[src/rtl/mem_arbiter_if.sv]
// Bus bundle between the two requesters (CPU, debug/loader), the arbiter and
// the single-port memory. The arbiter takes the slave side.
interface mem_arbiter_if;
    logic        cpu_req;
    logic        cpu_we;
    logic [31:0] cpu_addr;
    logic [31:0] cpu_wdata;
    logic        cpu_ack;
    logic [31:0] cpu_rdata;
    logic        cpu_stall;

    logic        dbg_req;
    logic        dbg_we;
    logic [31:0] dbg_addr;
    logic [31:0] dbg_wdata;
    logic        dbg_ack;
    logic [31:0] dbg_rdata;
    logic        dbg_halt;

    logic        mem_en;
    logic        mem_we;
    logic [31:0] mem_addr;
    logic [31:0] mem_wdata;
    logic [31:0] mem_rdata;

    modport slave (
        input  cpu_req, cpu_we, cpu_addr, cpu_wdata,
        output cpu_ack, cpu_rdata, cpu_stall,
        input  dbg_req, dbg_we, dbg_addr, dbg_wdata, dbg_halt,
        output dbg_ack, dbg_rdata,
        output mem_en, mem_we, mem_addr, mem_wdata,
        input  mem_rdata
    );

    modport master (
        output cpu_req, cpu_we, cpu_addr, cpu_wdata,
        input  cpu_ack, cpu_rdata, cpu_stall,
        output dbg_req, dbg_we, dbg_addr, dbg_wdata, dbg_halt,
        input  dbg_ack, dbg_rdata,
        input  mem_en, mem_we, mem_addr, mem_wdata,
        output mem_rdata
    );
endinterface

[src/rtl/mem_arbiter.sv]
// Round-robin arbiter sharing one single-port memory between the CPU and the
// debug/loader port; one access in flight, fixed latency of 2+MEM_LAT cycles.
//
// state | meaning
// IDLE  | sample eligible requests, latch grantee and access, raise mem_en
// ISSUE | mem_en high for this one cycle, clear latency counter
// WAIT  | count to MEM_LAT-1, then capture mem_rdata into grantee's rdata
// ACK   | grantee's ack high for one cycle, update last_gnt
module mem_arbiter #(
    parameter int MEM_LAT = 1
) (
    input  logic   clk,
    input  logic   reset,
    mem_arbiter_if.slave bus
);

    if (MEM_LAT < 1 || MEM_LAT > 4) begin : g_lat_check
        $error("mem_arbiter: MEM_LAT must be in 1..4");
    end

    typedef enum logic [1:0] {IDLE, ISSUE, WAIT, ACK} state_t;

    localparam logic       GNT_CPU = 1'b0;
    localparam logic       GNT_DBG = 1'b1;
    localparam logic [2:0] LAT_M1  = 3'(MEM_LAT - 1);

    state_t     state;
    logic [2:0] cnt;
    logic       gnt;
    logic       last_gnt;
    logic       cpu_elig;
    logic       pick_dbg;

    assign cpu_elig = bus.cpu_req & ~bus.dbg_halt;

    // On a tie the requester that was not served last wins.
    always_comb begin
        pick_dbg = 1'b0;
        if (cpu_elig && bus.dbg_req)
            pick_dbg = (last_gnt == GNT_CPU);
        else
            pick_dbg = bus.dbg_req;
    end

    assign bus.cpu_stall = bus.cpu_req & ~bus.cpu_ack;

    always_ff @(posedge clk) begin
        if (reset) begin
            state         <= IDLE;
            cnt           <= 3'd0;
            gnt           <= GNT_CPU;
            last_gnt      <= GNT_DBG;
            bus.cpu_ack   <= 1'b0;
            bus.cpu_rdata <= 32'd0;
            bus.dbg_ack   <= 1'b0;
            bus.dbg_rdata <= 32'd0;
            bus.mem_en    <= 1'b0;
            bus.mem_we    <= 1'b0;
            bus.mem_addr  <= 32'd0;
            bus.mem_wdata <= 32'd0;
        end else begin
            case (state)
                IDLE: begin
                    if (cpu_elig || bus.dbg_req) begin
                        gnt           <= pick_dbg ? GNT_DBG : GNT_CPU;
                        bus.mem_en    <= 1'b1;
                        bus.mem_we    <= pick_dbg ? bus.dbg_we    : bus.cpu_we;
                        bus.mem_addr  <= pick_dbg ? bus.dbg_addr  : bus.cpu_addr;
                        bus.mem_wdata <= pick_dbg ? bus.dbg_wdata : bus.cpu_wdata;
                        state         <= ISSUE;
                    end
                end
                ISSUE: begin
                    // Address and write data stay put so the memory sees a stable bus.
                    bus.mem_en <= 1'b0;
                    bus.mem_we <= 1'b0;
                    cnt        <= 3'd0;
                    state      <= WAIT;
                end
                WAIT: begin
                    cnt <= cnt + 3'd1;
                    if (cnt == LAT_M1) begin
                        if (gnt == GNT_DBG) begin
                            bus.dbg_rdata <= bus.mem_rdata;
                            bus.dbg_ack   <= 1'b1;
                        end else begin
                            bus.cpu_rdata <= bus.mem_rdata;
                            bus.cpu_ack   <= 1'b1;
                        end
                        state <= ACK;
                    end
                end
                ACK: begin
                    bus.cpu_ack <= 1'b0;
                    bus.dbg_ack <= 1'b0;
                    last_gnt    <= gnt;
                    state       <= IDLE;
                end
                default: state <= IDLE;
            endcase
        end
    end

endmodule

[src/flat_wrapper.sv]
// flat-port wrapper written by rule: the top's interface ports become plain ports
module mem_arbiter_flat 
#(
    parameter int MEM_LAT = 1
)
  (clk, reset, bus_cpu_req, bus_cpu_we, bus_cpu_addr, bus_cpu_wdata, bus_cpu_ack, bus_cpu_rdata, bus_cpu_stall, bus_dbg_req, bus_dbg_we, bus_dbg_addr, bus_dbg_wdata, bus_dbg_halt, bus_dbg_ack, bus_dbg_rdata, bus_mem_en, bus_mem_we, bus_mem_addr, bus_mem_wdata, bus_mem_rdata);
  mem_arbiter_if bus_i ();
  input  logic clk;
  input  logic reset;
  input wire logic [$bits(bus_i.cpu_req)-1:0] bus_cpu_req;
  input wire logic [$bits(bus_i.cpu_we)-1:0] bus_cpu_we;
  input wire logic [$bits(bus_i.cpu_addr)-1:0] bus_cpu_addr;
  input wire logic [$bits(bus_i.cpu_wdata)-1:0] bus_cpu_wdata;
  output wire logic [$bits(bus_i.cpu_ack)-1:0] bus_cpu_ack;
  output wire logic [$bits(bus_i.cpu_rdata)-1:0] bus_cpu_rdata;
  output wire logic [$bits(bus_i.cpu_stall)-1:0] bus_cpu_stall;
  input wire logic [$bits(bus_i.dbg_req)-1:0] bus_dbg_req;
  input wire logic [$bits(bus_i.dbg_we)-1:0] bus_dbg_we;
  input wire logic [$bits(bus_i.dbg_addr)-1:0] bus_dbg_addr;
  input wire logic [$bits(bus_i.dbg_wdata)-1:0] bus_dbg_wdata;
  input wire logic [$bits(bus_i.dbg_halt)-1:0] bus_dbg_halt;
  output wire logic [$bits(bus_i.dbg_ack)-1:0] bus_dbg_ack;
  output wire logic [$bits(bus_i.dbg_rdata)-1:0] bus_dbg_rdata;
  output wire logic [$bits(bus_i.mem_en)-1:0] bus_mem_en;
  output wire logic [$bits(bus_i.mem_we)-1:0] bus_mem_we;
  output wire logic [$bits(bus_i.mem_addr)-1:0] bus_mem_addr;
  output wire logic [$bits(bus_i.mem_wdata)-1:0] bus_mem_wdata;
  input wire logic [$bits(bus_i.mem_rdata)-1:0] bus_mem_rdata;
  assign bus_i.cpu_req = bus_cpu_req;
  assign bus_i.cpu_we = bus_cpu_we;
  assign bus_i.cpu_addr = bus_cpu_addr;
  assign bus_i.cpu_wdata = bus_cpu_wdata;
  assign bus_cpu_ack = bus_i.cpu_ack;
  assign bus_cpu_rdata = bus_i.cpu_rdata;
  assign bus_cpu_stall = bus_i.cpu_stall;
  assign bus_i.dbg_req = bus_dbg_req;
  assign bus_i.dbg_we = bus_dbg_we;
  assign bus_i.dbg_addr = bus_dbg_addr;
  assign bus_i.dbg_wdata = bus_dbg_wdata;
  assign bus_i.dbg_halt = bus_dbg_halt;
  assign bus_dbg_ack = bus_i.dbg_ack;
  assign bus_dbg_rdata = bus_i.dbg_rdata;
  assign bus_mem_en = bus_i.mem_en;
  assign bus_mem_we = bus_i.mem_we;
  assign bus_mem_addr = bus_i.mem_addr;
  assign bus_mem_wdata = bus_i.mem_wdata;
  assign bus_i.mem_rdata = bus_mem_rdata;
  mem_arbiter #(.MEM_LAT(MEM_LAT)) u_core (.clk(clk), .reset(reset), .bus(bus_i));
endmodule
[config.mk]
export PLATFORM = ihp-sg13g2
export DESIGN_NAME = mem_arbiter_flat
export DESIGN_NICKNAME = d
export VERILOG_FILES = /design/src/rtl/mem_arbiter_if.sv /design/src/rtl/mem_arbiter.sv /design/src/flat_wrapper.sv
export SDC_FILE = /design/constraint.sdc
export NUM_CORES = 1
export LEC_CHECK = 0
export ABC_AREA = 0
export BUFFER_PORTS_ARGS = -buffer_cell sg13g2_buf_4
export CORE_ASPECT_RATIO = 0.9
export CORE_MARGIN = 20
export CORE_UTILIZATION = 50
export CTS_CLUSTER_SIZE = 8
export DETAILED_ROUTE_END_ITERATION = 7
export GPL_TIMING_DRIVEN = 0
export MAX_ROUTING_LAYER = Metal4
export PLACE_DENSITY_LB_ADDON = 0.05
export SLEW_MARGIN = 20
export SYNTH_ARGS = -nofsm -noshare
export SYNTH_HDL_FRONTEND = slang
export SYNTH_SLANG_ARGS = --single-unit
[constraint.sdc]
create_clock -name clk -period 1.65 [get_ports clk]
set_input_delay 0.165 -clock clk [delete_from_list [all_inputs] [get_ports clk]]
set_output_delay 0.165 -clock clk [all_outputs]
set_load 0.02 [all_outputs]
# ---- Yosys cells after proc, flatten, opt, wreduce, memory -nomap -nowiden
# Index checks and enable logic that the tools add are counted.
dict set report op_classes {
  n_bitwise 6
  mul 0
  mux 19
  shifts 0
  magnitude_cmp 0
  reduce_logical 14
  div_mod_pow 0
  n_eq_ne 7
  add_sub_neg 1
}
# op count
set ops {}
lappend ops {{32-bit two-way mux} 2}
lappend ops {{3-bit AND reduction} 4}
lappend ops {{1-bit two-way mux} 9}
lappend ops {{1-bit one-hot mux with 2 select lines} 4}
lappend ops {{2-bit one-hot mux with 4 select lines} 1}
lappend ops {{2-bit by 1-bit != test with 1-bit output, second input constant} 3}
lappend ops {{3-bit one-hot mux with 2 select lines} 1}
lappend ops {{2-bit AND reduction} 3}
lappend ops {{2-bit nonzero test} 3}
lappend ops {{2-bit equality test, second input constant} 2}
lappend ops {{2-bit two-way mux} 2}
lappend ops {{1-bit inverter} 4}
lappend ops {{3-bit by 1-bit adder with 3-bit output, second input constant} 1}
lappend ops {{3-bit zero test} 1}
lappend ops {{1-bit AND} 2}
lappend ops {{2-bit by 1-bit equality test with 1-bit output, second input constant} 1}
lappend ops {{2-bit zero test} 1}
lappend ops {{2-bit != test, second input constant} 1}
lappend ops {{1-bit logical AND} 1}
lappend ops {{1-bit logical OR} 1}
dict set report totals {
  ram_bits 0
  output_inout_bits 133
  mem_count 0
  romBits 0
  word_cells 59
  latch_bits 0
  reg_bits 139
}

# ---- Depth between registers and ports, before layout
# Gate-level depths: netlist of run 1.
dict set report depth {
  word_depth 7
  mapped_depth 8
  ltp_nobuf 4
}

# ---- Worst setup path after synthesis of run 1
# OpenSTA, ideal clock, no wires.
dict set report synth_path {
  kind {reg2reg}
  startpoint {register u_core.state[1]}
  endpoint {register, netlist name u_core.bus.dbg_rdata[15]}
  n_path_buf 3
  t_required_ns 1.522
  path_slack_ns 0.677
  setup_time_ns 0.128
  period_less_slack_ns 0.973
  stages_incl_launch_ff 8
  arrival_ns 0.845
  path_cell_list {dfrbpq_1 > buf_8 > nor2b_1 > and3_1 > buf_8 > buf_16 > nand2_2 > a21oi_2}
}
dict set report synth_via {
  elab_chain_cells 2
}
# element line_no
set synth_rtl {}
lappend synth_rtl {{start: declaration} mem_arbiter.sv:27} ;# state_t state;
lappend synth_rtl {{start signal: assignment} mem_arbiter.sv:49} ;# state <= IDLE;
lappend synth_rtl {{start signal: assignment} mem_arbiter.sv:70} ;# state <= ISSUE;
lappend synth_rtl {{start signal: assignment} mem_arbiter.sv:78} ;# state <= WAIT;
lappend synth_rtl {{2-bit equality test} mem_arbiter.sv:62} ;# case (state)
lappend synth_rtl {{3-bit AND reduction (no source line)} --}
# Every way passes these cells.
# A chain may end at the register's enable or synchronous reset.

# ---- Worst setup path after layout of run 1
dict set report layout_path {
  startpoint {register u_core.last_gnt}
  endpoint {register, netlist name u_core.bus.mem_wdata[13]}
}
dict set report layout_via {
  elab_chain_cells 3
}
# element line_no
set layout_rtl {}
lappend layout_rtl {{start: declaration} mem_arbiter.sv:30} ;# logic last_gnt;
lappend layout_rtl {{start signal: assignment} mem_arbiter.sv:96} ;# last_gnt <= gnt;
lappend layout_rtl {{1-bit inverter} mem_arbiter.sv:40} ;# pick_dbg = (last_gnt == GNT_CPU);
lappend layout_rtl {{1-bit two-way mux} mem_arbiter.sv:39} ;# if (cpu_elig && bus.dbg_req)
lappend layout_rtl {{32-bit two-way mux} mem_arbiter.sv:69} ;# bus.mem_wdata <= pick_dbg ? bus.dbg_wdata : bus.cpu_wdata;
# Every way passes these cells.

==> run summary, run 1 <==
STA classifies the critical path startpoint as a flip-flop. The logs give 446 nW for the total leakage power and 673 for the starting DRC count in detailed routing. For this floorplan the total number of well-tap instances is 0.

The top cell type's share of synthesized area is 0.528. The die is 209 um wide. For the worst clock skew on the final layout, the log shows 0.00558 ns. The share of power burned in registers is 0.454, and the mean routed wirelength per cell is 33.0 um. The analysis attributes to net switching a power of 2.38 mW. In this run the tool buffered the top-level ports with 297 buffer cells. In this run the mean area of a mapped cell was 18.0 um^2.

The critical path's top delay family was buffers and inverters. Summed over all failing endpoints, the final setup total negative slack is 0 ns. For the wire length the detailed router placed on Metal2, the log shows 24,200 um. In the final design database the tool counted 1,527 nets.

The path class of the lowest-slack min-delay path was primary input to flip-flop. The portion of the clock cycle consumed by the worst path in the final layout works out to 0.953. Overall overflow remaining after global route: 0.

The area growth from synthesis to final layout was 69.4%. Counting stages on the worst path, the most repeated cell is sg13g2_buf_2. The CTS clock-pin slew for the worst setup and hold paths is 0.03 ns, and the number of setup buffers added after CTS is 0. The count of warnings emitted by yosys is 1. The library cell occupying the most area in the post-synthesis netlist was sg13g2_dfrbpq_1. STA classifies the critical path endpoint as a flip-flop. Number of standard-cell rows in the floorplan: 39.

TritonCTS built the clock tree. The tools report the total CTS buffers as 49. The I/O pin total was 300.

The die height works out to 192 um. Among all flip-flop cells after synthesis, the most frequent one is sg13g2_dfrbpq_1. For this block, the via count after detailed routing is 7,976. For this design the ratio of total power to cell area is 509 mW/mm^2.

The number of antenna violations at the first check in global routing was 0; the post-synthesis instance total was 716. The flow ran to the end, but the final reports show violations. Yosys attributes the largest share of cell area to sg13g2_dfrbpq_1 53%, sg13g2_nand2_1 7.5%, sg13g2_a221oi_1 7.4%, sg13g2_a21oi_2 6.8%, sg13g2_a21oi_1 5.1%. The tools report the max-capacitance violation count as 0. The first global-routing pass estimated 66,100 um of wire.

At the pin with the least slew margin, the transition time is 0.308 ns. Routability-driven placement finished with a final weighted congestion of 0.785. Walking the worst path, the cells encountered are nand3b_1 > buf_2 > nand2_1 > buf_8 > buf_2 > buf_4 > a21oi_1 > a221oi_1 > dlygate4sd3_1. The maximum clock frequency was 636 MHz. In the detailed route, the total length drawn on Metal3 is 18,200 um. The number of antenna diodes in the final layout is 0.

CTS placed an instance of sg13g2_buf_8 at the clock tree root. The logs give 0.207 for the global routing usage summed across all routing layers and 0 for the remaining antenna violation count. The checks that failed: fanout limit.

The proportion of power drawn by the clock network is 0.378. Setup-violating endpoint count in the final report: 0. The max-slew violation total from the final report is 0, and the buffer and inverter count on the worst path is 5. The proportion of layout cells with a drive suffix above 1 was 0.383.

The slowest stage of the critical path is the sg13g2_dlygate4sd3_1 cell. Delay of the slowest cell on the worst path: 0.41 ns. The max-fanout violation count was 1. The overall die area is 0.0403 mm^2.

The internal power of the cells totals 8.75 mW. The worst-path maximum fanout is 8. IR analysis of the VDD net gives a maximum drop of 8.87 mV. The filler cells instantiated in the layout total 755. The via count of the first global-routing pass was 8,043; the number of hold violations in the final report was 0.

The run gives 0.0770 ns as the worst setup margin. In the routed layout, each cell is associated on average with a via count of 5.83. Kind of critical path: flip-flop to flip-flop. The initial core utilization was 0.518. The proportion of power drawn by combinational gates is 0.168. The worst-skew pair later-pin latency was 0.37 ns; the final critical path time including I/O delays and setup was 1.57 ns. The tree built by TritonCTS fans out to 139 sinks.

The run gives 0.0249 mm^2 as the core area. In the routed design, unresolved DRC markers number 0. Wires add up to 45,200 um. Detailed placement finished with a half-perimeter wire length of 30,200 um. Sequential share of the synthesized area: 0.528. The worst-case clock buffer depth was 3.

The total of flip-flops plus latches after synthesis is 139, and the H-tree depth is 5. Wire segments on Metal4 add up to 2840 um in the final route. The fraction of power spent switching nets works out to 0.213.

The run gives 0.877 as the headroom to the max-slew limit. Before antenna repair, the detailed router went through 4 iterations. The synthesized netlist occupies a cell area of 0.0129 mm^2.

Entering global routing, the biggest net connects 17 pins. Data on the critical path is required at its endpoint by 1.90 ns. For the worst path arrival time, the log shows 1.82 ns. The number of unique standard cell types used by synthesis was 28; the worst setup slack before clock tree synthesis was -0.0629 ns.
[worst paths after layout]
check | slack (ns) | endpoint | cells past startpoint | startpoint
setup / recovery | 0.08 | u_core.bus.mem_wdata[13]$_SDFFE_PP0P_ | 9 | u_core.last_gnt$_SDFFE_PP1P_
hold / removal | 0.03 | u_core.bus.mem_wdata[23]$_SDFFE_PP0P_ | 3 | bus_cpu_wdata[23]
setup reg to reg | 0.08 | u_core.bus.mem_wdata[13]$_SDFFE_PP0P_ | 9 | u_core.last_gnt$_SDFFE_PP1P_
hold reg to reg | 0.30 | u_core.bus.dbg_rdata[31]$_SDFFE_PP0P_ | 2 | u_core.bus.dbg_rdata[31]$_SDFFE_PP0P_
[flip-flops by register name, summed over array words and instances, names as in the netlist]
signal,cells
u_core.bus.mem_we,1
u_core.last_gnt,1
u_core.bus.dbg_ack,1
u_core.cnt,3
u_core.gnt,1
u_core.bus.mem_en,1
u_core.bus.cpu_rdata,32
u_core.bus.dbg_rdata,32
u_core.bus.cpu_ack,1
u_core.state,2
u_core.bus.mem_addr,32
u_core.bus.mem_wdata,32
[cell usage in the layout, fill, tap and decap left out, types with 66 or more instances in the layout]
cell,count
sg13g2_buf_1,69
sg13g2_a221oi_1,66
sg13g2_tiehi,139
sg13g2_nand2_1,134
sg13g2_dfrbpq_1,139
sg13g2_a21oi_1,73
sg13g2_buf_4,324
sg13g2_inv_1,80
sg13g2_dlygate4sd3_1,100
[repair_timing]
action,CTS,global route
endpoints found under the hold margin,126,1
pin swaps,0,1
setup endpoints to repair,19,37
resized for setup,1,7
hold buffers,99,1
[worst min-delay path, cell delays in order]
cell	delay (ns)
sg13g2_buf_4	0.06
sg13g2_a21oi_1	0.07
sg13g2_a221oi_1	0.06
[cells in the mapped netlist (4+ instances only)]
library cell	count
sg13g2_buf_2	5
sg13g2_buf_8	13
sg13g2_buf_4	26
sg13g2_a21oi_2	60
sg13g2_a21o_1	4
sg13g2_dfrbpq_1	139
sg13g2_a221oi_1	66
sg13g2_nand2_2	60
sg13g2_buf_16	6
sg13g2_nor3_1	4
sg13g2_a21oi_1	73
sg13g2_nor2_1	7
sg13g2_nor2b_1	5
sg13g2_inv_1	69
sg13g2_buf_1	18
sg13g2_nand2_1	134
sg13g2_nand3_1	7
sg13g2_nand2b_1	4
[final cells by class]
type | count | area (um^2) | area share
Multi-Input combinational cell | 439 | 4570 | 0.209
Clock buffer | 49 | 1500 | 0.0689
Inverter | 69 | 376 | 0.0172
Sequential cell | 139 | 6810 | 0.312
Tie cell | 139 | 1010 | 0.0462
Buffer | 68 | 1130 | 0.0518
Timing Repair Buffer | 455 | 6380 | 0.292
Clock inverter | 11 | 59.9 | 0.00274
[through the flow]
| stage | instances | cell area (um^2) | hold WS, ns | utilization | power [mW] |
|---|---|---|---|---|---|
| after floorplan | 854 | 13900 | 0.264 | - | 5.83 |
| after global routing | 1369 | 21800 | 0.00371 | 0.877 | 11.4 |
| final | 1369 | 21800 | 0.0254 | 0.877 | 11.1 |
| after global placement | 1151 | 18200 | 0.290 | 0.731 | 6.57 |
| after detailed placement | 1209 | 18600 | 0.296 | 0.748 | 6.66 |
| after CTS | 1368 | 21800 | 0.00247 | 0.876 | 11.0 |
[kinds of logic after synthesis]
family	Yosys count	share of synthesized area
AOI/OAI and AO/OA	207	0.200
xor gates and xnor gates	1	0.00113
buffers and inverters	137	0.117
DFF	139	0.528
other	1	0.000563
and+or+nand+nor	231	0.153
[power by group through the flow]
stage	registers, mW	clock network (mW)	logic [mW]
after global routing	5.07	4.38	1.98
after CTS	5.03	4.15	1.77
after floorplan	5.20	0	0.637
after detailed placement	5.07	0	1.60
after global placement	5.05	0	1.51
final	5.05	4.20	1.87
[layer usage]
layer	part of all wire	track usage
Metal2	0.53	0.399
Metal3	0.40	0.211
Metal5	0	-
Metal4	0.063	0.00924
Power figures use the tool's default switching activity.
==> run 2, diff against run 1 <==
--- a/config.mk
+++ b/config.mk
@@ -10,7 +10,6 @@
 export CORE_ASPECT_RATIO = 0.9
 export CORE_MARGIN = 20
 export CORE_UTILIZATION = 50
-export CTS_CLUSTER_SIZE = 8
 export DETAILED_ROUTE_END_ITERATION = 7
 export GPL_TIMING_DRIVEN = 0
 export MAX_ROUTING_LAYER = Metal4
==> constraint.sdc (replaced) <==
create_clock -name clk -period 1.5 [get_ports clk]
set_input_delay 0.15 -clock clk [delete_from_list [all_inputs] [get_ports clk]]
set_output_delay 0.15 -clock clk [all_outputs]
set_load 0.02 [all_outputs]
==> run 2 against run 1 <==
Compared with the run above: clock power up 11%; critical path type unchanged; total power up 12%; routed wire length up 11%; critical endpoint is now u_core.bus.mem_wdata[30]$_SDFFE_PP0P_; final cell count up 1.7%; largest cell class unchanged; register-to-register slack worse by 0.17 ns; the flow finishes with violations (fanout limit, setup timing).
==> run summary, run 2 (same netlist as run 1, synthesis figures left out) <==
After the first detailed-routing iteration, the DRC count stood at 715. The checks that failed: fanout limit, setup timing. During placement, the flow inserted port buffers numbering 297. The max-capacitance violation count was 0. The logs give 0.216 for the global routing usage summed across all routing layers and 0 for the number of tap instances. Portion of the clock cycle consumed by the worst path in the final layout: 1.06. Of all nets on the critical path, the largest fanout is 8. The tools report the remaining antenna violation count as 0. Critical path's most frequent cell: sg13g2_buf_4. The fraction of power spent switching nets came out at 0.222.

The routed wire length is 50,200 um, and the via count of the first global-routing pass is 8,366. The count of nets after finishing was 1,550; the internal power was 9.69 mW. The placed instance area was 0.0186 mm^2; the post-route total power was 12.4 mW. The critical path data required time is 1.69 ns, and the slew at the pin closest to its max-slew limit is 0.296 ns. The tools report the number of clock sinks as 139. Worst-skew pair later-pin latency: 0.38 ns.

The initial core utilization came out at 0.518. The logs give 3 for the worst-case clock buffer depth and 2.76 mW for the power dissipated by switching net loads. The number of antenna violations at the first check in global routing was 0; the detailed-route vias per instance was 6.06. Headroom to the max-slew limit: 0.882.

Tracing the worst setup path back leads to its startpoint at u_core.state[1]$_SDFFE_PP0P_. Reg-to-reg startpoint: u_core.state[1]$_SDFFE_PP0P_. The detailed router placed 8,433 vias in this run.

At the end of routability-driven placement, the weighted congestion stood at 0.785. The tools report the wire length of the first global-routing pass as 68,500 um. The area growth from synthesis to layout is 72.9%. The share of power burned in registers was 0.448; the worst clock skew on the final layout was 0.00783 ns. The proportion of power drawn by the clock network was 0.376; the core area was 0.0249 mm^2.

The die boundary width is 209 um, and the overall die area is 0.0403 mm^2. The wire-length estimate of the detail-placed layout is 30,200 um. At the worst endpoint, the arrival time is 1.78 ns. The tools report the first-pass iteration count of the detailed router as 5. In this run the core area contains 39 standard-cell rows. The buffer and inverter count on the worst path is 7. For this run, the top clock speed supported by timing is 629 MHz. The die height was 192 um; the cell area power density was 558 mW/mm^2.

The tools report the total negative slack for setup checks as -0.116 ns. The logs give 0 for the antenna cell count and 0.0223 mm^2 for the post-layout instance area. The CTS clock-pin slew for the worst setup and hold paths works out to 0.03 ns. The kind of critical path was flip-flop to flip-flop. The run finished, with violations left. The run gives -0.0907 ns as the worst setup margin. Setup slack on the worst reg-to-reg path comes out at -0.09 ns.

The total overflow left after global routing is 0. The final critical path time including I/O delays and setup works out to 1.59 ns. Clock root buffer master: sg13g2_buf_8. The proportion of layout cells with a drive suffix above 1 is 0.387. The total CTS buffers is 49. Traced cell by cell, the critical path runs through buf_8 > buf_4 > nor2_2 > o21ai_1 > buf_2 > buf_8 > buf_4 > buf_4 > buf_4 > a21oi_1 > a221oi_1. The number of remaining DRC errors was 0. The tools report the startpoint class of the critical path as a flip-flop. The tools report the proportion of power drawn by combinational gates as 0.176. The critical path's top delay family is buffers and inverters.

The tools report the max-slew violation total from the final report as 0. CTS built an H-tree with a depth of 5. VDD sags by at most 9.77 mV. On the worst path, the slowest cell contributes a delay of 0.25 ns.

The max-fanout violation count is 1. Entering global routing, the biggest net connects 17 pins. Among all stages on the critical path, the largest delay is contributed by sg13g2_a221oi_1. The tightest min-delay check is of the primary input to flip-flop type. The top cell types in the final layout, fill and taps aside, are 329 x sg13g2_buf_4, 139 x sg13g2_dfrbpq_1, 139 x sg13g2_tiehi, 134 x sg13g2_nand2_1, 121 x sg13g2_dlygate4sd3_1. The run gives -0.213 ns as the worst setup slack before clock tree synthesis. Setup violations remaining at the end of the flow were counted as 3. The most common library cell in the layout ignoring fill and taps was sg13g2_buf_4. TritonCTS built the clock tree. During I/O placement, the number of pins put on the boundary was 300. The mean routed wirelength per cell was 36.1 um; the number of hold violations in the final report was 0.

Start point of the worst hold path: bus_cpu_addr[31]. In this run the static leakage power is 442 nW. STA classifies the critical path endpoint as a flip-flop.
## run 2: path summary, 6_finish.rpt
path,end,cells past startpoint
setup / recovery,u_core.bus.mem_wdata[30]$_SDFFE_PP0P_,11
hold / removal,u_core.bus.mem_addr[31]$_SDFFE_PP0P_,3
setup reg to reg,u_core.bus.mem_wdata[30]$_SDFFE_PP0P_,11
hold reg to reg,u_core.bus.dbg_rdata[31]$_SDFFE_PP0P_,2
## run 2: power by group through the flow
stage | Clock [mW] | Sequential, mW | Combinational [mW]
after floorplan | 0 | 5.72 | 0.700
after global placement | 0 | 5.56 | 1.66
after detailed placement | 0 | 5.57 | 1.76
after CTS | 4.57 | 5.54 | 1.99
after global routing | 4.84 | 5.58 | 2.30
final | 4.68 | 5.57 | 2.19
## run 2: tightest hold or removal path: stages
cell and delay [ns]:
sg13g2_buf_4 0.06, sg13g2_a21oi_1 0.06, sg13g2_a221oi_1 0.07
## run 2: cell type report
class	count	area, um^2
Tie cell	139	1010
Fill cell	672	2610
Clock inverter	11	59.9
Inverter	69	376
Multi-Input combinational cell	439	4570
Buffer	68	1140
Timing Repair Buffer	478	6830
Clock buffer	49	1500
Sequential cell	139	6810
## run 2: through the flow
step                 util  hold WS (ns)  std cells
floorplan               -         0.249        854
global placement    0.731         0.290       1151
detailed placement  0.748         0.296       1209
CTS                 0.891     0.0000202       1390
global route        0.895     -0.000862       1392
finish              0.895        0.0161       1392
## run 2: timing repair
| item | 4_1_cts | 5_1_grt |
|---|---|---|
| pin swaps | 0 | 8 |
| setup endpoints to repair | 54 | 60 |
| resized for setup | 7 | 27 |
| hold buffers | 121 | 0 |
| setup buffers | 0 | 2 |
| endpoints found under the hold margin | 127 | 0 |
## run 2: layer usage
metal   global-route usage  wire [um]  part of all wire  vias to the layer above
Metal3               0.218      19900              0.40                      601
Metal4              0.0229       4910             0.098                        0
Metal5                   -          0                 0                        -
Metal1                   -          -                 -                     3755
Metal2               0.406      25400              0.51                     4077
==> run 3, diff against run 2 <==
--- a/config.mk
+++ b/config.mk
@@ -7,13 +7,13 @@
 export LEC_CHECK = 0
 export ABC_AREA = 0
 export BUFFER_PORTS_ARGS = -buffer_cell sg13g2_buf_4
-export CORE_ASPECT_RATIO = 0.9
+export CORE_ASPECT_RATIO = 1.75
 export CORE_MARGIN = 20
 export CORE_UTILIZATION = 50
 export DETAILED_ROUTE_END_ITERATION = 7
 export GPL_TIMING_DRIVEN = 0
 export MAX_ROUTING_LAYER = Metal4
-export PLACE_DENSITY_LB_ADDON = 0.05
+export PLACE_DENSITY = 0.81
 export SLEW_MARGIN = 20
 export SYNTH_ARGS = -nofsm -noshare
 export SYNTH_HDL_FRONTEND = slang
==> run 3 against run 2 <==
Compared with the run above: the run still ends with fanout limit, setup timing unresolved; worst setup slack gained 0.085 ns; combinational power hardly changed; die area increased by 1.2%; clock skew grew 0.0027 ns; critical path type unchanged.
==> run summary, run 3 (same netlist as run 1, synthesis figures left out) <==
The flow ran to the end, but the final reports show violations. The checks that failed: fanout limit, setup timing. The worst-path maximum fanout was 8.

The highest signal layer in the routed design is Metal4. The worst-case clock buffer depth is 3, and the final critical path time including I/O delays and setup is 1.51 ns. The CTS clock-pin slew for the worst setup and hold paths works out to 0.03 ns. The total leakage power was 458 nW; the starting DRC count in detailed routing was 959. The number of hold violations in the final report was 0; the overall die area was 0.0407 mm^2. The number of antenna violations at the first check in global routing was 0.

Dividing total power by cell area gives a power density of 560 mW/mm^2. The clock root buffer master was sg13g2_buf_8. The start point of the critical path was u_core.last_gnt$_SDFFE_PP1P_.

The multi-input combinational cells in the finished layout cover a total of 0.00458 mm^2. For the worst flop-to-flop path, the logic depth is 9. After detailed routing, the Metal4 layer carries 5080 um of wire. Leaving out fill and tap cells, the most frequent cells in the layout are 328 x sg13g2_buf_4, 139 x sg13g2_dfrbpq_1, 139 x sg13g2_tiehi, 134 x sg13g2_nand2_1, 115 x sg13g2_dlygate4sd3_1. The setup slack of the worst register-to-register path came out at -0.005 ns. Leaving out fill and tap cells, the most frequent cell in the layout is sg13g2_buf_4. The logs give 0.513 for the initial core utilization and 0.760 for the placer's final routability congestion estimate.

The logs give 0.37 ns for the worst-skew pair later-pin latency and -0.00548 ns for the worst setup margin. At the end of the flow, the number of nets in the layout was 1,544. For the worst setup path, the data required time is 1.69 ns.

The logs give 55 for the number of standard-cell rows in the floorplan and 5 for the first-pass iteration count of the detailed router. STA classifies the critical path endpoint as a flip-flop. The capturing element of the worst setup path was u_core.bus.mem_wdata[16]$_SDFFE_PP0P_.

The max-fanout violation count was 1. The max-capacitance violation count is 0. The global routing usage summed across all routing layers was 0.205. The total area inside the core boundary comes to 0.0251 mm^2. The tools report the number of clock sinks as 139. The via count of the first global-routing pass is 8,061. The design received a total of 0 well taps at floorplan.

The number of inserted filler cells in the final layout is 709, and the maximum clock frequency is 664 MHz. The worst register-to-register path ends at u_core.bus.mem_wdata[16]$_SDFFE_PP0P_. The min-delay analysis places its worst path in the category primary input to flip-flop. The total number of vias was 8,460. For the headroom to the max-slew limit, the log shows 0.880. For the max-slew violation total from the final report, the log shows 0. TritonCTS built the clock tree. The portion of the clock cycle consumed by the worst path in the final layout was 1.00. STA puts the critical path data arrival time at 1.69 ns. Pin placement for this block handled 300 I/O pins.

STA classifies the critical path startpoint as a flip-flop. Proportion of layout cells with a drive suffix above 1: 0.396. The utilization after layout is 0.882, and the antenna cell count is 0. Slew at the pin closest to its max-slew limit: 0.301 ns. Detailed placement finished with a half-perimeter wire length of 30,400 um. After detailed routing, the wire length on Metal2 is 23,800 um. The first global-routing pass estimated 66,400 um of wire. The H-tree generated during clock tree synthesis spans 5 levels.

The mean routed wirelength per cell was 35.8 um. In this run the tool buffered the top-level ports with 297 buffer cells. For this run, design rule violations remaining after detail routing come to 0.

From left edge to right edge, the die measures 161 um. The remaining antenna violation count was 0. The worst hold margin is 0.0249 ns.

Wires add up to 49,600 um. The maximum VDD drop was 14.9 mV; the area of all sequential standard cells was 0.00681 mm^2. In the detailed route, the total length drawn on Metal3 is 20,800 um. The reg-to-reg startpoint was u_core.last_gnt$_SDFFE_PP1P_.

The die is 252 um tall. Relative to the synthesized area, the layout overhead comes to 72.1%. The logs give 17 for the largest net degree at the start of global routing and 0 for the overall overflow remaining after global route.

The setup-violating endpoint count in the final report was 1; the detailed-route vias per instance was 6.10. Worst clock skew on the final layout: 0.0105 ns. Summing internal, switching and leakage power gives 12.4 mW.

The kind of critical path was flip-flop to flip-flop. TritonCTS created 49 clock buffers.
-- run 3: cell count changes in the layout (fill, tap and decap cells not counted) --
cell	before	now
sg13g2_buf_1	57	48
sg13g2_nor2b_2	0	1
sg13g2_dlygate4sd3_1	121	115
sg13g2_buf_8	49	47
sg13g2_nor2b_1	5	4
sg13g2_buf_4	329	328
sg13g2_buf_2	17	29
-- run 3: critical path: stages (launching register included) --
cell,delay (ns)
sg13g2_dfrbpq_1,0.19
sg13g2_nand3b_1,0.05
sg13g2_buf_2,0.11
sg13g2_and2_1,0.11
sg13g2_buf_4,0.10
sg13g2_buf_2,0.14
sg13g2_buf_4,0.13
sg13g2_buf_2,0.14
sg13g2_nand2_1,0.10
sg13g2_a221oi_1,0.24
-- run 3: routing by layer --
layer,track usage,up-vias
Metal1,-,3730
Metal2,0.386,4096
Metal3,0.214,634
Metal4,0.0123,0
Metal5,-,-
-- run 3: stage by stage --
stage                     instances  worst slack, ns  area (um^2)  setup TNS (ns)
final                          1386         -0.00548        22200        -0.00548
after global routing           1386          -0.0345        22200          -0.182
after CTS                      1382          0.00141        22100               0
after detailed placement       1209           -0.217        18600           -9.56
after global placement         1151            0.406        18200               0
after floorplan                 854            0.527        13900               0
-- run 3: how the worst min path moves through the flow --
stage / start / endpoint / slack (ns) / cells after the start
after floorplan: bus_mem_rdata[10] / u_core.bus.cpu_rdata[10]$_SDFFE_PP0P_ / 0.25 / 2
final: bus_cpu_addr[7] / u_core.bus.mem_addr[7]$_SDFFE_PP0P_ / 0.02 / 3
after global routing: bus_cpu_wdata[5] / u_core.bus.mem_wdata[5]$_SDFFE_PP0P_ / 0.005 / 3
after detailed placement: u_core.bus.mem_addr[2]$_SDFFE_PP0P_ / u_core.bus.mem_addr[2]$_SDFFE_PP0P_ / 0.29 / 2
after CTS: bus_cpu_wdata[26] / u_core.bus.mem_wdata[26]$_SDFFE_PP0P_ / 0.0005 / 3
after global placement: u_core.bus.dbg_rdata[0]$_SDFFE_PP0P_ / u_core.bus.dbg_rdata[0]$_SDFFE_PP0P_ / 0.29 / 2
-- run 3: what timing repair did --
item,4_1_cts,5_1_grt
pin swaps,0,7
setup buffers,0,2
gates resized for setup,11,28
hold endpoints to repair,127,2
hold buffers,113,2
setup endpoints to repair,105,75
-- run 3: final cells by class --
class	instances	share of cell area
Sequential cell	139	0.307
Timing Repair Buffer	472	0.303
Multi-Input combinational cell	439	0.206
Clock buffer	49	0.0678
Buffer	68	0.0510
Tie cell	139	0.0455
Inverter	69	0.0169
Clock inverter	11	0.00270
-- run 3: power by group --
part           switching (mW)  total, mW  internal, mW
Combinational            1.10       2.17          1.07
Sequential              0.147       5.57          5.42
Clock                    1.50       4.68          3.18
